File: src/rtl/boton_pkg.sv
// Shared types and defaults for the push-button conditioning channels.
// State encoding, default cycle counts and counter sizing helpers.
package boton_pkg;

  typedef enum logic [2:0] {
    S_IDLE        = 3'd0,
    S_PRESS_CHK   = 3'd1,
    S_HELD        = 3'd2,
    S_REPEAT      = 3'd3,
    S_RELEASE_CHK = 3'd4
  } boton_state_t;

  localparam int unsigned DEF_DEBOUNCE_CYCLES = 1_000_000;
  localparam int unsigned DEF_HOLD_CYCLES     = 50_000_000;
  localparam int unsigned DEF_REPEAT_CYCLES   = 20_000_000;

  function automatic int unsigned max3(input int unsigned a,
                                       input int unsigned b,
                                       input int unsigned c);
    int unsigned m;
    m = a;
    if (b > m) m = b;
    if (c > m) m = c;
    return m;
  endfunction

  // The largest terminal count is max_count-1, so clog2(max_count) bits suffice.
  function automatic int unsigned cnt_width(input int unsigned max_count);
    return (max_count > 1) ? $clog2(max_count) : 1;
  endfunction

endpackage

File: src/rtl/boton_canal.sv
// One button channel: 2-FF synchronizer, debounce/hold/repeat FSM and counter.
// pulse_c and held_c are next-cycle values; the top level registers them.
module boton_canal
  import boton_pkg::*;
#(
  parameter int unsigned DEBOUNCE_CYCLES = DEF_DEBOUNCE_CYCLES,
  parameter int unsigned HOLD_CYCLES     = DEF_HOLD_CYCLES,
  parameter int unsigned REPEAT_CYCLES   = DEF_REPEAT_CYCLES,
  parameter bit          REPEAT_EN       = 1'b1
) (
  input  logic clk,
  input  logic rst,
  input  logic raw,
  output logic pulse_c,
  output logic held_c
);

  localparam int unsigned CNT_MAX = max3(DEBOUNCE_CYCLES, HOLD_CYCLES, REPEAT_CYCLES);
  localparam int unsigned CNT_W   = cnt_width(CNT_MAX);

  localparam logic [CNT_W-1:0] DEB_LAST  = CNT_W'(DEBOUNCE_CYCLES - 1);
  localparam logic [CNT_W-1:0] HOLD_LAST = CNT_W'(HOLD_CYCLES - 1);
  localparam logic [CNT_W-1:0] REP_LAST  = CNT_W'(REPEAT_CYCLES - 1);
  localparam logic [CNT_W-1:0] CNT_ONE   = CNT_W'(1);

  logic         s_meta;
  logic         s;
  boton_state_t state;
  boton_state_t state_nxt;
  logic [CNT_W-1:0] cnt;
  logic [CNT_W-1:0] cnt_nxt;

  // Synchronizer for the asynchronous raw button level
  always_ff @(posedge clk or posedge rst) begin
    if (rst) begin
      s_meta <= 1'b0;
      s      <= 1'b0;
    end else begin
      s_meta <= raw;
      s      <= s_meta;
    end
  end

  always_ff @(posedge clk or posedge rst) begin
    if (rst) begin
      state <= S_IDLE;
      cnt   <= '0;
    end else begin
      state <= state_nxt;
      cnt   <= cnt_nxt;
    end
  end

  // A low sample always wins over a terminal count in HELD/REPEAT
  always_comb begin
    state_nxt = state;
    cnt_nxt   = cnt;
    pulse_c   = 1'b0;
    case (state)
      S_IDLE: begin
        cnt_nxt = '0;
        if (s) state_nxt = S_PRESS_CHK;
      end
      S_PRESS_CHK: begin
        if (!s) begin
          state_nxt = S_IDLE;
          cnt_nxt   = '0;
        end else if (cnt == DEB_LAST) begin
          state_nxt = S_HELD;
          cnt_nxt   = '0;
          pulse_c   = 1'b1;
        end else begin
          cnt_nxt = cnt + CNT_ONE;
        end
      end
      S_HELD: begin
        if (!s) begin
          state_nxt = S_RELEASE_CHK;
          cnt_nxt   = '0;
        end else if (cnt == HOLD_LAST) begin
          if (REPEAT_EN) begin
            state_nxt = S_REPEAT;
            cnt_nxt   = '0;
            pulse_c   = 1'b1;
          end
        end else begin
          cnt_nxt = cnt + CNT_ONE;
        end
      end
      S_REPEAT: begin
        if (!s) begin
          state_nxt = S_RELEASE_CHK;
          cnt_nxt   = '0;
        end else if (cnt == REP_LAST) begin
          cnt_nxt = '0;
          pulse_c = 1'b1;
        end else begin
          cnt_nxt = cnt + CNT_ONE;
        end
      end
      S_RELEASE_CHK: begin
        if (s) begin
          state_nxt = S_HELD;
          cnt_nxt   = '0;
        end else if (cnt == DEB_LAST) begin
          state_nxt = S_IDLE;
          cnt_nxt   = '0;
        end else begin
          cnt_nxt = cnt + CNT_ONE;
        end
      end
      default: begin
        state_nxt = S_IDLE;
        cnt_nxt   = '0;
      end
    endcase
  end

  assign held_c = (state_nxt == S_HELD) || (state_nxt == S_REPEAT) ||
                  (state_nxt == S_RELEASE_CHK);

endmodule

File: src/rtl/button_pulse_conditioner.sv
// Turns bouncing up/down button levels into clean one-cycle step pulses.
// Two independent channels plus a registered output stage with collision suppression.
module button_pulse_conditioner
  import boton_pkg::*;
#(
  parameter int unsigned DEBOUNCE_CYCLES = DEF_DEBOUNCE_CYCLES,
  parameter int unsigned HOLD_CYCLES     = DEF_HOLD_CYCLES,
  parameter int unsigned REPEAT_CYCLES   = DEF_REPEAT_CYCLES,
  parameter bit          REPEAT_EN       = 1'b1
) (
  input  logic clk_100MHz,
  input  logic rst,
  input  logic btn_up_raw,
  input  logic btn_down_raw,
  output logic up,
  output logic down,
  output logic up_held,
  output logic down_held
);

  logic up_pulse_c;
  logic down_pulse_c;
  logic up_held_c;
  logic down_held_c;

  boton_canal #(
    .DEBOUNCE_CYCLES (DEBOUNCE_CYCLES),
    .HOLD_CYCLES     (HOLD_CYCLES),
    .REPEAT_CYCLES   (REPEAT_CYCLES),
    .REPEAT_EN       (REPEAT_EN)
  ) u_canal_up (
    .clk     (clk_100MHz),
    .rst     (rst),
    .raw     (btn_up_raw),
    .pulse_c (up_pulse_c),
    .held_c  (up_held_c)
  );

  boton_canal #(
    .DEBOUNCE_CYCLES (DEBOUNCE_CYCLES),
    .HOLD_CYCLES     (HOLD_CYCLES),
    .REPEAT_CYCLES   (REPEAT_CYCLES),
    .REPEAT_EN       (REPEAT_EN)
  ) u_canal_down (
    .clk     (clk_100MHz),
    .rst     (rst),
    .raw     (btn_down_raw),
    .pulse_c (down_pulse_c),
    .held_c  (down_held_c)
  );

  // Simultaneous pulses cancel each other so the modifier never sees both
  always_ff @(posedge clk_100MHz or posedge rst) begin
    if (rst) begin
      up        <= 1'b0;
      down      <= 1'b0;
      up_held   <= 1'b0;
      down_held <= 1'b0;
    end else begin
      up        <= up_pulse_c & ~down_pulse_c;
      down      <= down_pulse_c & ~up_pulse_c;
      up_held   <= up_held_c;
      down_held <= down_held_c;
    end
  end

endmodule

File: config.mk
export PLATFORM = asap7
export DESIGN_NAME = button_pulse_conditioner
export DESIGN_NICKNAME = d
export VERILOG_FILES = /design/src/rtl/boton_pkg.sv /design/src/rtl/boton_canal.sv /design/src/rtl/button_pulse_conditioner.sv
export SDC_FILE = /design/constraint.sdc
export NUM_CORES = 1
export LEC_CHECK = 0
export ABC_AREA = 1
export BUFFER_PORTS_ARGS = -buffer_cell BUFx2_ASAP7_75t_R
export CAP_MARGIN = 20
export CORE_ASPECT_RATIO = 1.4
export CORE_MARGIN = 1.2
export CORE_UTILIZATION = 40
export CORNER = BC
export CTS_CLUSTER_DIAMETER = 50
export CTS_CLUSTER_SIZE = 20
export DETAILED_ROUTE_END_ITERATION = 8
export PLACE_DENSITY = 0.61
export SLEW_MARGIN = 10
export SYNTH_ARGS = -nofsm -noshare
export SYNTH_HDL_FRONTEND = slang
export SYNTH_HIERARCHICAL = 1
export SYNTH_MINIMUM_KEEP_SIZE = 0
export SYNTH_SLANG_ARGS = --single-unit
File: constraint.sdc
# times in ps, capacitances in fF
create_clock -name clk_100MHz -period 200 [get_ports clk_100MHz]
set_input_delay 10 -clock clk_100MHz [delete_from_list [all_inputs] [get_ports clk_100MHz]]
set_output_delay 10 -clock clk_100MHz [all_outputs]
set_load 3 [all_outputs]
Word level (Yosys, flattened, before mapping)
Cells that the tools add are included.
- div/mod/pow operators: 0
- reductions and logical operators: 6
- shift-type cells: 0
- multipliers: 0
- bitwise logic cells: 4
- order comparisons: 0
- multiplexer cells: 48
- equal/unequal tests: 20
- add/sub/neg operators: 2
- operator list (operator ; number):
    $mux 26 ; 14
    $pmux 26 s4 ; 2
    $add 26x1->26 const B ; 2
    $eq 26x20->1 const B ; 2
    $eq 26x25->1 const B ; 2
    $eq 26x26->1 const B ; 2
    $mux 3 ; 16
    $pmux 3 s5 ; 2
    $eq 3x2->1 const B ; 8
    $eq 3x3->1 const B ; 4
    $mux 1 ; 12
    $eq 3x1->1 const B ; 2
    $logic_not 3->1 ; 2
    $pmux 1 s3 ; 2
    $logic_or 1x1->1 ; 4
    $and 1x1->1 ; 2
    $not 1->1 ; 2
- bits of input ports: 4
- register bits after elaboration: 66
- bits in read-only memories: 0
- latch bits: 0
- memories: 0
- output and inout bits: 4
- RAM bits: 0

Longest topological paths before layout
Gate-level depths: netlist of run 1.
- word-level depth: 7
- mapped depth: 11
- depth with buffers taken out: 10

Cells and area by module
The synthesis of run 1 kept the hierarchy.
- by module, submodules not included (module ; cells an instance ; area an instance (um^2) ; times used):
    boton_canal at u_canal_up ; 272 ; 37.048 ; 1
    boton_canal at u_canal_down ; 255 ; 34.321 ; 1
    button_pulse_conditioner ; 14 ; 2.041 ; 1

Worst setup path before layout of run 1
Ideal clock, no wire load.
- path kind: reg-to-reg
- from: register u_canal_up.cnt[17]
- to: register u_canal_up.cnt[24]
- arrival: 194.6 ps
- path slack: -9.7 ps
- cell stages (with the launch flop): 10
- library setup time: 15.1 ps
- cells stage by stage: DFFASRHQNx1 -> NOR2x2 -> NAND2x2 -> NOR2x2 -> NAND2x2 -> OAI21x1 -> AOI21x1 -> NAND2x2 -> BUFx12f -> AOI21x1
- longest elaborated chain between the ends: 4
- RTL lines (what ; RTL line ; RTL):
    start: declaration ; boton_canal.sv:30 ; logic [CNT_W-1:0] cnt;
    start signal: assignment ; boton_canal.sv:50 ; cnt <= cnt_nxt;
    $add 26x1->26, or another cell as far along ; -- ;
    $mux 26 (on tied branches) (2 in series) ; -- ;
    $pmux 26 s4 * ; boton_canal.sv:59 ; case (state)
    net u_canal_up.cnt_nxt[24] ; boton_canal.sv:31 ; logic [CNT_W-1:0] cnt_nxt;
Mark *: on every way through the listed nets, which the timed path passes. The rest lies on a longest branch.

Worst setup path after layout of run 1
- from: register u_canal_up.cnt[15]
- to: register u_canal_up.cnt[20]
Same word-level chain as after synthesis.

==> results of run 1 <==
==> worst max-delay path by stage <==
stage	from	end	slack, ps	cells after the start
2_1_floorplan	u_canal_up/cnt[18]	u_canal_up/cnt[24]	-5	9
3_3_place_gp	u_canal_up/cnt[15]	u_canal_up/cnt[1]	-5	9
3_5_place_dp	u_canal_up/cnt[15]	u_canal_up/cnt[2]	-5	9
4_1_cts	u_canal_up/cnt[15]	u_canal_up/cnt[17]	-5	9
5_1_grt	u_canal_up/cnt[15]	u_canal_up/cnt[1]	-12	9
6_report	u_canal_up/cnt[15]	u_canal_up/cnt[20]	-6	9
==> cell type report <==
type                    count  share of cell area (%)
clock inverters             5                  0.4669
flip-flops and latches     66                   26.71
inverters                  77                   3.751
tie cells                  66                   3.082
clock buffers              11                   1.416
repair buffers            157                   15.28
well taps                 116                   3.611
multi-input cells         378                   45.68
==> through the flow <==
step                cell area (um2)  util [%]  setup TNS (ps)  setup WS [ps]  instances
finish                        93.68     52.50          -113.1         -6.448        876
global placement              87.28     48.91          -83.59         -4.538        814
detailed placement            87.28     48.91          -80.48         -4.529        814
CTS                           91.34     51.19          -85.61         -4.601        857
floorplan                     76.50         -          -165.0         -4.507        604
global route                  93.68     52.50          -395.0         -11.87        876
==> worst reg2reg max path, stage delays in order (launching register included) <==
cell and delay [ps]:
DFFASRHQNx1 59, AND2x2 25, NAND2x1 8, NOR2x1 11, NAND2x2 14, OAI21x1 12
NAND2x1 17, NAND2x2 13, BUFx6f 20, AOI21x1 14
==> cell usage in the layout, fill, tap and decap left out, drive strengths merged, types with 7 or more instances in the layout <==
| master | n |
|---|---|
| AOI21 | 65 |
| INV | 82 |
| NAND2 | 86 |
| BUF | 168 |
| AND2 | 24 |
| OAI21 | 22 |
| NAND3 | 20 |
| AO21 | 7 |
| NOR2 | 81 |
| XNOR2 | 8 |
| TIEHI | 66 |
| XOR2 | 27 |
| AND3 | 10 |
| NOR3 | 11 |
| DFFASRHQN | 66 |
==> flip-flops by register name (all words and copies together) (netlist names) <==
name,cells
u_canal_down/state,3
down_held,1
u_canal_down/s_meta,1
up_held,1
u_canal_down/cnt,26
u_canal_up/s_meta,1
u_canal_up/cnt,26
down,1
up,1
u_canal_up/state,3
u_canal_up/s,1
u_canal_down/s,1
==> where the power goes <==
group	total, mW	internal (mW)	switching (mW)
Clock	0.382	0.179	0.202
Sequential	0.291	0.286	0.00518
Combinational	0.102	0.0368	0.0654
==> per-layer routing <==
layer	vias up	track usage, %	share of wire (%)
M1	2040	-	-
M5	0	1.444	1.6
M2	2771	12.03	32
M7	-	0	0
M6	0	0	0
M4	26	1.323	2.8
M3	97	18.54	64
==> repair_timing <==
item / in CTS / in global routing
setup buffers: 14 / 19
pin swaps: 4 / 32
setup endpoints to repair: 53 / 53
hold endpoints to repair: 61 / 0
hold buffers: 13 / 0
gates cloned: 0 / 1
resized for setup: 4 / 14
==> cell families (layout without fill, tap and decap cells) <==
family                    count (synthesis)  in the layout  synth area share, %
buffers and inverters                    94            250                8.441
AOI/OAI and AO/OA                        96             96                14.94
and+or+nand+nor                         247            247                34.72
DFF                                      66             66                34.08
other                                     3             66               0.1787
xor gates and xnor gates                 35             35                7.646
==> results.yml, run 1 <==
synthesis:
  ys_types: 30
  yosysTopAreaCellShare_pct: 34.08
  synth_largest_area_cell: "DFFASRHQNx1"
  yosysWarnings: 34
  syn_inst: 541
  syn_area_um2: 73.41
  synthTopCellsByCount: "NAND2x1 (77), INVx1 (73), NOR2x1 (69)"
  synthArstFlopShare_pct: 100.0
  avgSynthCellArea_um2: 0.1357
  synthFlopType: "DFFASRHQNx1"
  ys_top_cells_by_area: "DFFASRHQNx1 (34%), AOI21x1 (10%), NAND2x1 (9.2%), NOR2x1 (8.2%), XOR2x2 (5.9%)"
  yosysMostFrequentCell: "NAND2x1"
  ys_seq_elements: 66
  yosysSeqAreaShare_pct: 34.08
power_and_ir_drop:
  ir_drop_mv: 3.998
  leakagePower_nw: 58.08
  pwr_density_cell_mw_per_mm2: 8269
  power.total_uw: 774.6
clock_tree:
  clock_latency_ps: 48
  htree_levels: 3
  clock_sinks: 66
  cts_root_buf: "BUFx4"
  cts_tree: "built"
  clkTransAtPathRegs_ps: 18
  clockBufferDepth: 2
  cts_buffers: 9
detailed_routing:
  initialDrtViolationCount: 51
  wl_m3_um: 898
  drt_pre_antenna_iters: 4
  drc: 0
  viasPerCell: 5.632
  wirelength_um: 1406
  routed-via-count: 4934
  post_drt_wl_per_cell_um: 1.605
  antenna_left: 0
  wl_m2_um: 443
  wl_m4_um: 40
worst_setup_path:
  r2r-end: "u_canal_up/cnt[20]"
  path_max_fanout: 10
  r2r_cells: 9
  arrival_ps: 240
  critical_path.top_delay_family: "simple AND/OR/NAND/NOR gates"
  startpoint_type: "flip-flop"
  path_cells: "AND2x2 -> NAND2x1 -> NOR2x1 -> NAND2x2 -> OAI21x1 -> NAND2x1 -> NAND2x2 -> BUFx6f -> AOI21x1"
  critPathKind: "reg2reg"
  r2r_slack_ps: -6
  cp_num_buf_inv: 1
  critPathSlowestCell: "DFFASRHQNx1"
  cp_slowest_stage_delay_ps: 59
  worst_setup_path_end_kind: "flip-flop"
  rr_startpoint: "u_canal_up/cnt[15]"
  required_ps: 234
floorplanning:
  dieWidth_um: 13.85
  core_area_um2: 178.4
  io_pins: 8
  die_h_um: 18.43
  initial_core_util_pct: 41.14
  dieArea_um2: 255.2
  rows: 58
min_path:
  hold-path-endpoint: "u_canal_down/s_meta"
  hp-class: "in2reg"
  worstHoldStart: "btn_down_raw"
  holdPathStages: 5
timing:
  min_period_over_period_pct: 103.2
  hold_violations: 0
  fin_ws_ps: -6.448
  hold_ws_ps: 7.618
  maxSlewHeadroom_pct: 75.59
  max_freq_mhz: 4844
  rsz0062_at_grt: "true"
  fin_worst_skew_ps: 3.081
  setup_viol: 26
  period_minus_slack_ps: 206.4
  worst_pin_slew_ps: 78.10
  maxSlewViolCount: 0
grt:
  grt_pass1_wl_um: 2309
  grt_max_degree: 32
  overflow: 0
  track_usage_pct: 7.033
  grt_pass1_vias: 4987
job:
  cap_viol_max_count: 0
run_status:
  status: "finished, violations left"
  violations: "setup timing"
cells_and_area:
  syn2layout_area_growth_pct: 27.61
  regArea_um2: 25.02
  fill_cells: 924
  multi_input_area_um2: 42.79
  drive_gt1_share_pct: 36.71
  finish.net_count: 759
  antenna_cells: 0
placed_design:
  gp_congestion: 0.5726
  io_buffers: 7
  hpwlAfterDp_um: 1139
(Power assumes the default switching activity.)
==> inputs of run 2 (changes only) <==
--- a/config.mk
+++ b/config.mk
@@ -8,14 +8,17 @@
 export ABC_AREA = 1
 export BUFFER_PORTS_ARGS = -buffer_cell BUFx2_ASAP7_75t_R
 export CAP_MARGIN = 20
+export CELL_PAD_IN_SITES_DETAIL_PLACEMENT = 0
+export CELL_PAD_IN_SITES_GLOBAL_PLACEMENT = 2
 export CORE_ASPECT_RATIO = 1.4
 export CORE_MARGIN = 1.2
-export CORE_UTILIZATION = 40
+export CORE_UTILIZATION = 39
 export CORNER = BC
 export CTS_CLUSTER_DIAMETER = 50
 export CTS_CLUSTER_SIZE = 20
 export DETAILED_ROUTE_END_ITERATION = 8
-export PLACE_DENSITY = 0.61
+export GPL_TIMING_DRIVEN = 0
+export PLACE_DENSITY = 0.8
 export SLEW_MARGIN = 10
 export SYNTH_ARGS = -nofsm -noshare
 export SYNTH_HDL_FRONTEND = slang
==> results.yml, run 2 (synthesis gave the netlist of run 1 again) <==
run_status:
  status: "finished, violations left"
  violations: "setup timing"
timing:
  setup_viol: 48
  fin_ws_ps: -8.973
  fin_tns_setup_ps: -238.1
  maxSlewHeadroom_pct: 36.86
  min_period_over_period_pct: 104.5
  maxSlewViolCount: 0
  max_freq_mhz: 4785
  worst_pin_slew_ps: 202.0
  fin_worst_skew_ps: 3.407
  hold_violations: 0
  period_minus_slack_ps: 209.0
  rsz0062_at_grt: "true"
cells_and_area:
  drive_gt1_share_pct: 34.02
  finish.net_count: 728
  stdcell_count: 847
  antenna_cells: 0
  final_cell_mix: "BUFx3 (82), NAND2x1 (75), INVx1 (68)"
  layout_commonest_cell: "BUFx3"
  largestRegisters: "u_canal_down/cnt x26, u_canal_up/cnt x26"
  fin_util_pct: 50.35
  syn2layout_area_growth_pct: 25.66
  fill_cells: 1005
worst_setup_path:
  critPathSlowestCell: "DFFASRHQNx1"
  cp_slowest_stage_delay_ps: 46
  startpoint_type: "flip-flop"
  worst_setup_path_end_kind: "flip-flop"
  critPathMostFrequentCell: "NAND2x2"
  r2r-end: "u_canal_up/cnt[14]"
  arrival_ps: 244
  r2r_slack_ps: -9
  rr_startpoint: "u_canal_up/cnt[19]"
  r2r_cells: 10
  path_cells: "BUFx3 -> NOR2x1 -> NAND2x2 -> NOR2x2 -> NAND2x2 -> OAI21x1 -> AOI21x1 -> NAND2x2 -> BUFx12f -> AOI21x1"
  required_ps: 235
  critPathKind: "reg2reg"
  path_max_fanout: 10
detailed_routing:
  wl_m4_um: 37
  drt_pre_antenna_iters: 3
  drc: 0
  routed-via-count: 4787
  wl_m2_um: 474
  viasPerCell: 5.652
  initialDrtViolationCount: 57
  antenna_left: 0
  wirelength_um: 1421
  wl_m3_um: 885
  post_drt_wl_per_cell_um: 1.678
  highest_layer: "M5"
placed_design:
  io_buffers: 7
  hpwlAfterDp_um: 1033
  pre_cts_ws_ps: -26.11
  gp_congestion: 0.5218
  dp_cells: 729
power_and_ir_drop:
  p_int_uw: 513.5
  pwr_density_cell_mw_per_mm2: 8640
  leakagePower_nw: 57.47
  seq_power_share_pct: 36.4
  p_sw_uw: 283.4
  power.share.switching_pct: 35.56
  pwr-share-clk_pct: 50.4
  p_comb_share_pct: 13.2
  ir_drop_mv: 2.818
floorplanning:
  initial_core_util_pct: 40.07
  core_area_um2: 183.2
  dieWidth_um: 14.00
  rows: 59
  dieArea_um2: 260.8
  die_h_um: 18.63
  io_pins: 8
clock_tree:
  clock_sinks: 66
  clockBufferDepth: 2
  cts_tree: "built"
  htree_levels: 3
  cts_buffers: 9
  clkTransAtPathRegs_ps: 20
  cts_root_buf: "BUFx4"
  clock_latency_ps: 49
min_path:
  hp-class: "in2reg"
  hold-path-endpoint: "u_canal_up/s_meta"
  holdPathStages: 5
  worstHoldStart: "btn_up_raw"
job:
  cap_viol_max_count: 0
grt:
  track_usage_pct: 6.927
  grt_max_degree: 32
  grt_pass1_vias: 4794
  grt_pass1_wl_um: 2288
  overflow: 0
[run 2: changes by cell type in the layout (fill, tap and decap cells not counted), moves of 3 or more]
| cell | before | now |
|---|---|---|
| NAND2x1 | 72 | 75 |
| NAND2x2 | 14 | 11 |
| BUFx3 | 122 | 82 |
| BUFx4f | 0 | 5 |
| BUFx12f | 0 | 6 |
[run 2: how the worst max path moves through the flow]
stage,to,depth (start not counted),start
floorplan,u_canal_up/cnt[24],9,u_canal_up/cnt[18]
global placement,u_canal_down/cnt[16],9,u_canal_down/cnt[13]
detailed placement,u_canal_up/cnt[15],9,u_canal_up/cnt[15]
CTS,u_canal_up/cnt[17],9,u_canal_up/cnt[21]
global route,u_canal_up/cnt[15],8,u_canal_up/cnt[4]
finish,u_canal_up/cnt[14],10,u_canal_up/cnt[19]
[run 2: power by group through the flow]
| stage | clock network (mW) | logic (mW) | registers [mW] |
|---|---|---|---|
| final | 0.402 | 0.105 | 0.290 |
| after global routing | 0.423 | 0.110 | 0.290 |
| after CTS | 0.407 | 0.104 | 0.290 |
| after detailed placement | 0 | 0.0855 | 0.300 |
| after global placement | 0 | 0.0849 | 0.299 |
| after floorplan | 0 | 0.0760 | 0.299 |
[run 2: area by class of cell]
| cell class | count | area, um2 | area share (%) |
|---|---|---|---|
| tie | 66 | 2.887 | 3.129 |
| clock inverter | 5 | 0.4228 | 0.4584 |
| multi-input combinational | 378 | 42.81 | 46.40 |
| clock buffer | 11 | 1.385 | 1.502 |
| inverter | 77 | 3.528 | 3.825 |
| buffer | 17 | 2.974 | 3.224 |
| tap | 118 | 3.441 | 3.730 |
| timing repair buffer | 109 | 9.783 | 10.61 |
| sequential | 66 | 25.02 | 27.12 |
[run 2: per-stage QoR]
step / hold WS, ps / power, mW / cell area (um2)
4_1_cts: 4.432 / 0.8012 / 89.35
3_5_place_dp: 11.59 / 0.3850 / 80.45
3_3_place_gp: 11.21 / 0.3844 / 80.45
2_1_floorplan: 0.02820 / 0.3749 / 76.50
5_1_grt: 3.764 / 0.8229 / 92.25
6_report: 6.677 / 0.7970 / 92.25
[run 2: per-layer routing]
metal	global-route usage, %	up-vias
M1	-	1978
M2	12.31	2708
M3	17.72	81
M4	1.493	20
M5	1.463	0
M6	0	0
M7	0	-
[run 2: worst max-delay path, delay by kind of cell (launching register included)]
kind            cells  cell delay, ps
flops               1              46
buf+inv             2              35
simple gates        5              70
compound gates      3              38
[run 2: timing repair]
action	CTS	global route
setup buffers	59	29
setup endpoints to repair	53	54
pin swaps	47	30
gates resized for setup	15	7
hold buffers	12	0
cloned	2	0
hold endpoints to repair	6	0
==> inputs of run 3 (changes only) <==
--- a/config.mk
+++ b/config.mk
@@ -19,6 +19,7 @@
 export DETAILED_ROUTE_END_ITERATION = 8
 export GPL_TIMING_DRIVEN = 0
 export PLACE_DENSITY = 0.8
+export SETUP_SLACK_MARGIN = 5.0
 export SLEW_MARGIN = 10
 export SYNTH_ARGS = -nofsm -noshare
 export SYNTH_HDL_FRONTEND = slang
==> results.yml, run 3 (synthesis gave the netlist of run 1 again) <==
worst_setup_path:
  crit_cells: 10
  critPathKind: "reg2reg"
  cp_num_buf_inv: 2
  r2r-end: "u_canal_up/cnt[14]"
  rr_startpoint: "u_canal_up/cnt[19]"
  r2r_cells: 10
  startpoint_type: "flip-flop"
  critPathMostFrequentCell: "NAND2x2"
  path_max_fanout: 10
  path_cells: "BUFx3 -> NOR2x1 -> NAND2x2 -> NOR2x2 -> NAND2x2 -> OAI21x1 -> AOI21x1 -> NAND2x2 -> BUFx12f -> AOI21x1"
  critPathSlowestCell: "DFFASRHQNx1"
  cp_slowest_stage_delay_ps: 46
  worst_setup_path_end_kind: "flip-flop"
  critical_path.top_delay_family: "simple AND/OR/NAND/NOR gates"
  cp-endpoint: "u_canal_up/cnt[14]"
  arrival_ps: 244
  critPathLaunch: "u_canal_up/cnt[19]"
  required_ps: 235
  r2r_slack_ps: -9
cells_and_area:
  fill_cells: 1008
  largestRegisters: "u_canal_down/cnt x26, u_canal_up/cnt x26"
  antenna_cells: 0
  layout_commonest_cell: "BUFx3"
  finish.net_count: 727
  final_cell_mix: "BUFx3 (81), NAND2x1 (74), INVx1 (67), NOR2x1 (67)"
  syn2layout_area_growth_pct: 25.84
  drive_gt1_share_pct: 34.34
clock_tree:
  cts_tree: "built"
  clockBufferDepth: 2
  clock_sinks: 66
  cts_buffers: 9
  clkTransAtPathRegs_ps: 20
  htree_levels: 3
  cts_root_buf: "BUFx4"
  clock_latency_ps: 49
detailed_routing:
  routed-via-count: 4837
  highest_layer: "M5"
  drt_pre_antenna_iters: 2
  drc: 0
  wirelength_um: 1427
  wl_m2_um: 478
  wl_m3_um: 888
  post_drt_wl_per_cell_um: 1.687
  wl_m4_um: 37
  initialDrtViolationCount: 71
  viasPerCell: 5.717
  antenna_left: 0
grt:
  overflow: 0
  track_usage_pct: 6.951
  grt_max_degree: 32
  grt_pass1_wl_um: 2297
  grt_pass1_vias: 4813
min_path:
  hp-class: "in2reg"
power_and_ir_drop:
  leakagePower_nw: 57.52
  pwr_density_cell_mw_per_mm2: 8622
  ir_drop_mv: 2.820
placed_design:
  gp_congestion: 0.5218
  io_buffers: 7
  pre_cts_ws_ps: -26.11
  hpwlAfterDp_um: 1033
timing:
  maxSlewHeadroom_pct: 36.83
  period_minus_slack_ps: 209.5
  max_freq_mhz: 4774
  min_period_over_period_pct: 104.7
  setup_viol: 50
  maxSlewViolCount: 0
  worst_pin_slew_ps: 202.1
  fin_tns_setup_ps: -262.3
  fin_worst_skew_ps: 3.312
  rsz0062_at_grt: "true"
  hold_violations: 0
  fin_ws_ps: -9.470
run_status:
  status: "finished, violations left"
  violations: "setup timing"
job:
  cap_viol_max_count: 0
floorplanning:
  initial_core_util_pct: 40.07
  dieArea_um2: 260.8
  rows: 59
  die_h_um: 18.63
  core_area_um2: 183.2
  dieWidth_um: 14.00
  io_pins: 8
==> run 3: cell types whose count changed in the layout (fill, tap and decap cells not counted), sizes merged <==
cell,previous run,this run
BUF,137,136
==> run 3: worst min-delay path by stage <==
stage,slack [ps],start,depth (start not counted),end
3_5_place_dp,12,btn_up_raw,1,u_canal_up/s_meta
2_1_floorplan,0.03,btn_down_raw,0,u_canal_down/s_meta
5_1_grt,4,btn_down_raw,5,u_canal_down/s_meta
3_3_place_gp,11,btn_up_raw,1,u_canal_up/s_meta
6_report,7,btn_up_raw,5,u_canal_up/s_meta
4_1_cts,4,btn_up_raw,5,u_canal_up/s_meta
==> run 3: worst register-to-register path, stage delays in order (launching register included) <==
cell         delay (ps)
DFFASRHQNx1          46
BUFx3                16
NOR2x1               12
NAND2x2              19
NOR2x2               11
NAND2x2              13
OAI21x1              13
AOI21x1              17
NAND2x2              16
BUFx12f              20
AOI21x1              14
==> run 3: report_power, final <==
part | switching, mW | internal, mW | total (mW) | leakage, nW
logic | 0.0663 | 0.0376 | 0.104 | 49.4
registers | 0.00470 | 0.285 | 0.290 | 6.67
clock network | 0.213 | 0.190 | 0.403 | 1.45
==> run 3: stage by stage <==
step	instances	utilization [%]	instance area, um2	hold WS [ps]	total power, mW
after global routing	846	50.42	92.38	3.764	0.8219
after global placement	729	43.91	80.45	11.21	0.3844
final	846	50.42	92.38	6.648	0.7965
after CTS	820	48.91	89.61	4.432	0.8011
after floorplan	604	-	76.50	0.02820	0.3749
after detailed placement	729	43.91	80.45	11.59	0.3850
==> run 3: per-layer routing <==
metal | GRT usage, % | vias to the layer above
M7 | 0 | -
M6 | 0 | 0
M5 | 1.463 | 0
M4 | 1.493 | 20
M3 | 17.84 | 86
M2 | 12.30 | 2757
M1 | - | 1974
==> run 3: cell type report <==
class	count	area, um2	area share [%]
tap	118	3.441	3.725
sequential	66	25.02	27.08
timing repair buffer	108	9.696	10.50
inverter	77	3.558	3.851
tie	66	2.887	3.125
buffer	17	2.974	3.220
multi-input combinational	378	43.00	46.54
clock buffer	11	1.385	1.499
clock inverter	5	0.4228	0.4577
==> run 3: repair_timing <==
item	in CTS	in global routing
hold buffers	12	0
gates resized for setup	17	9
setup buffers	61	28
endpoints found under the setup margin	54	56
endpoints found under the hold margin	6	0
pin swaps	55	28
gates cloned	2	0
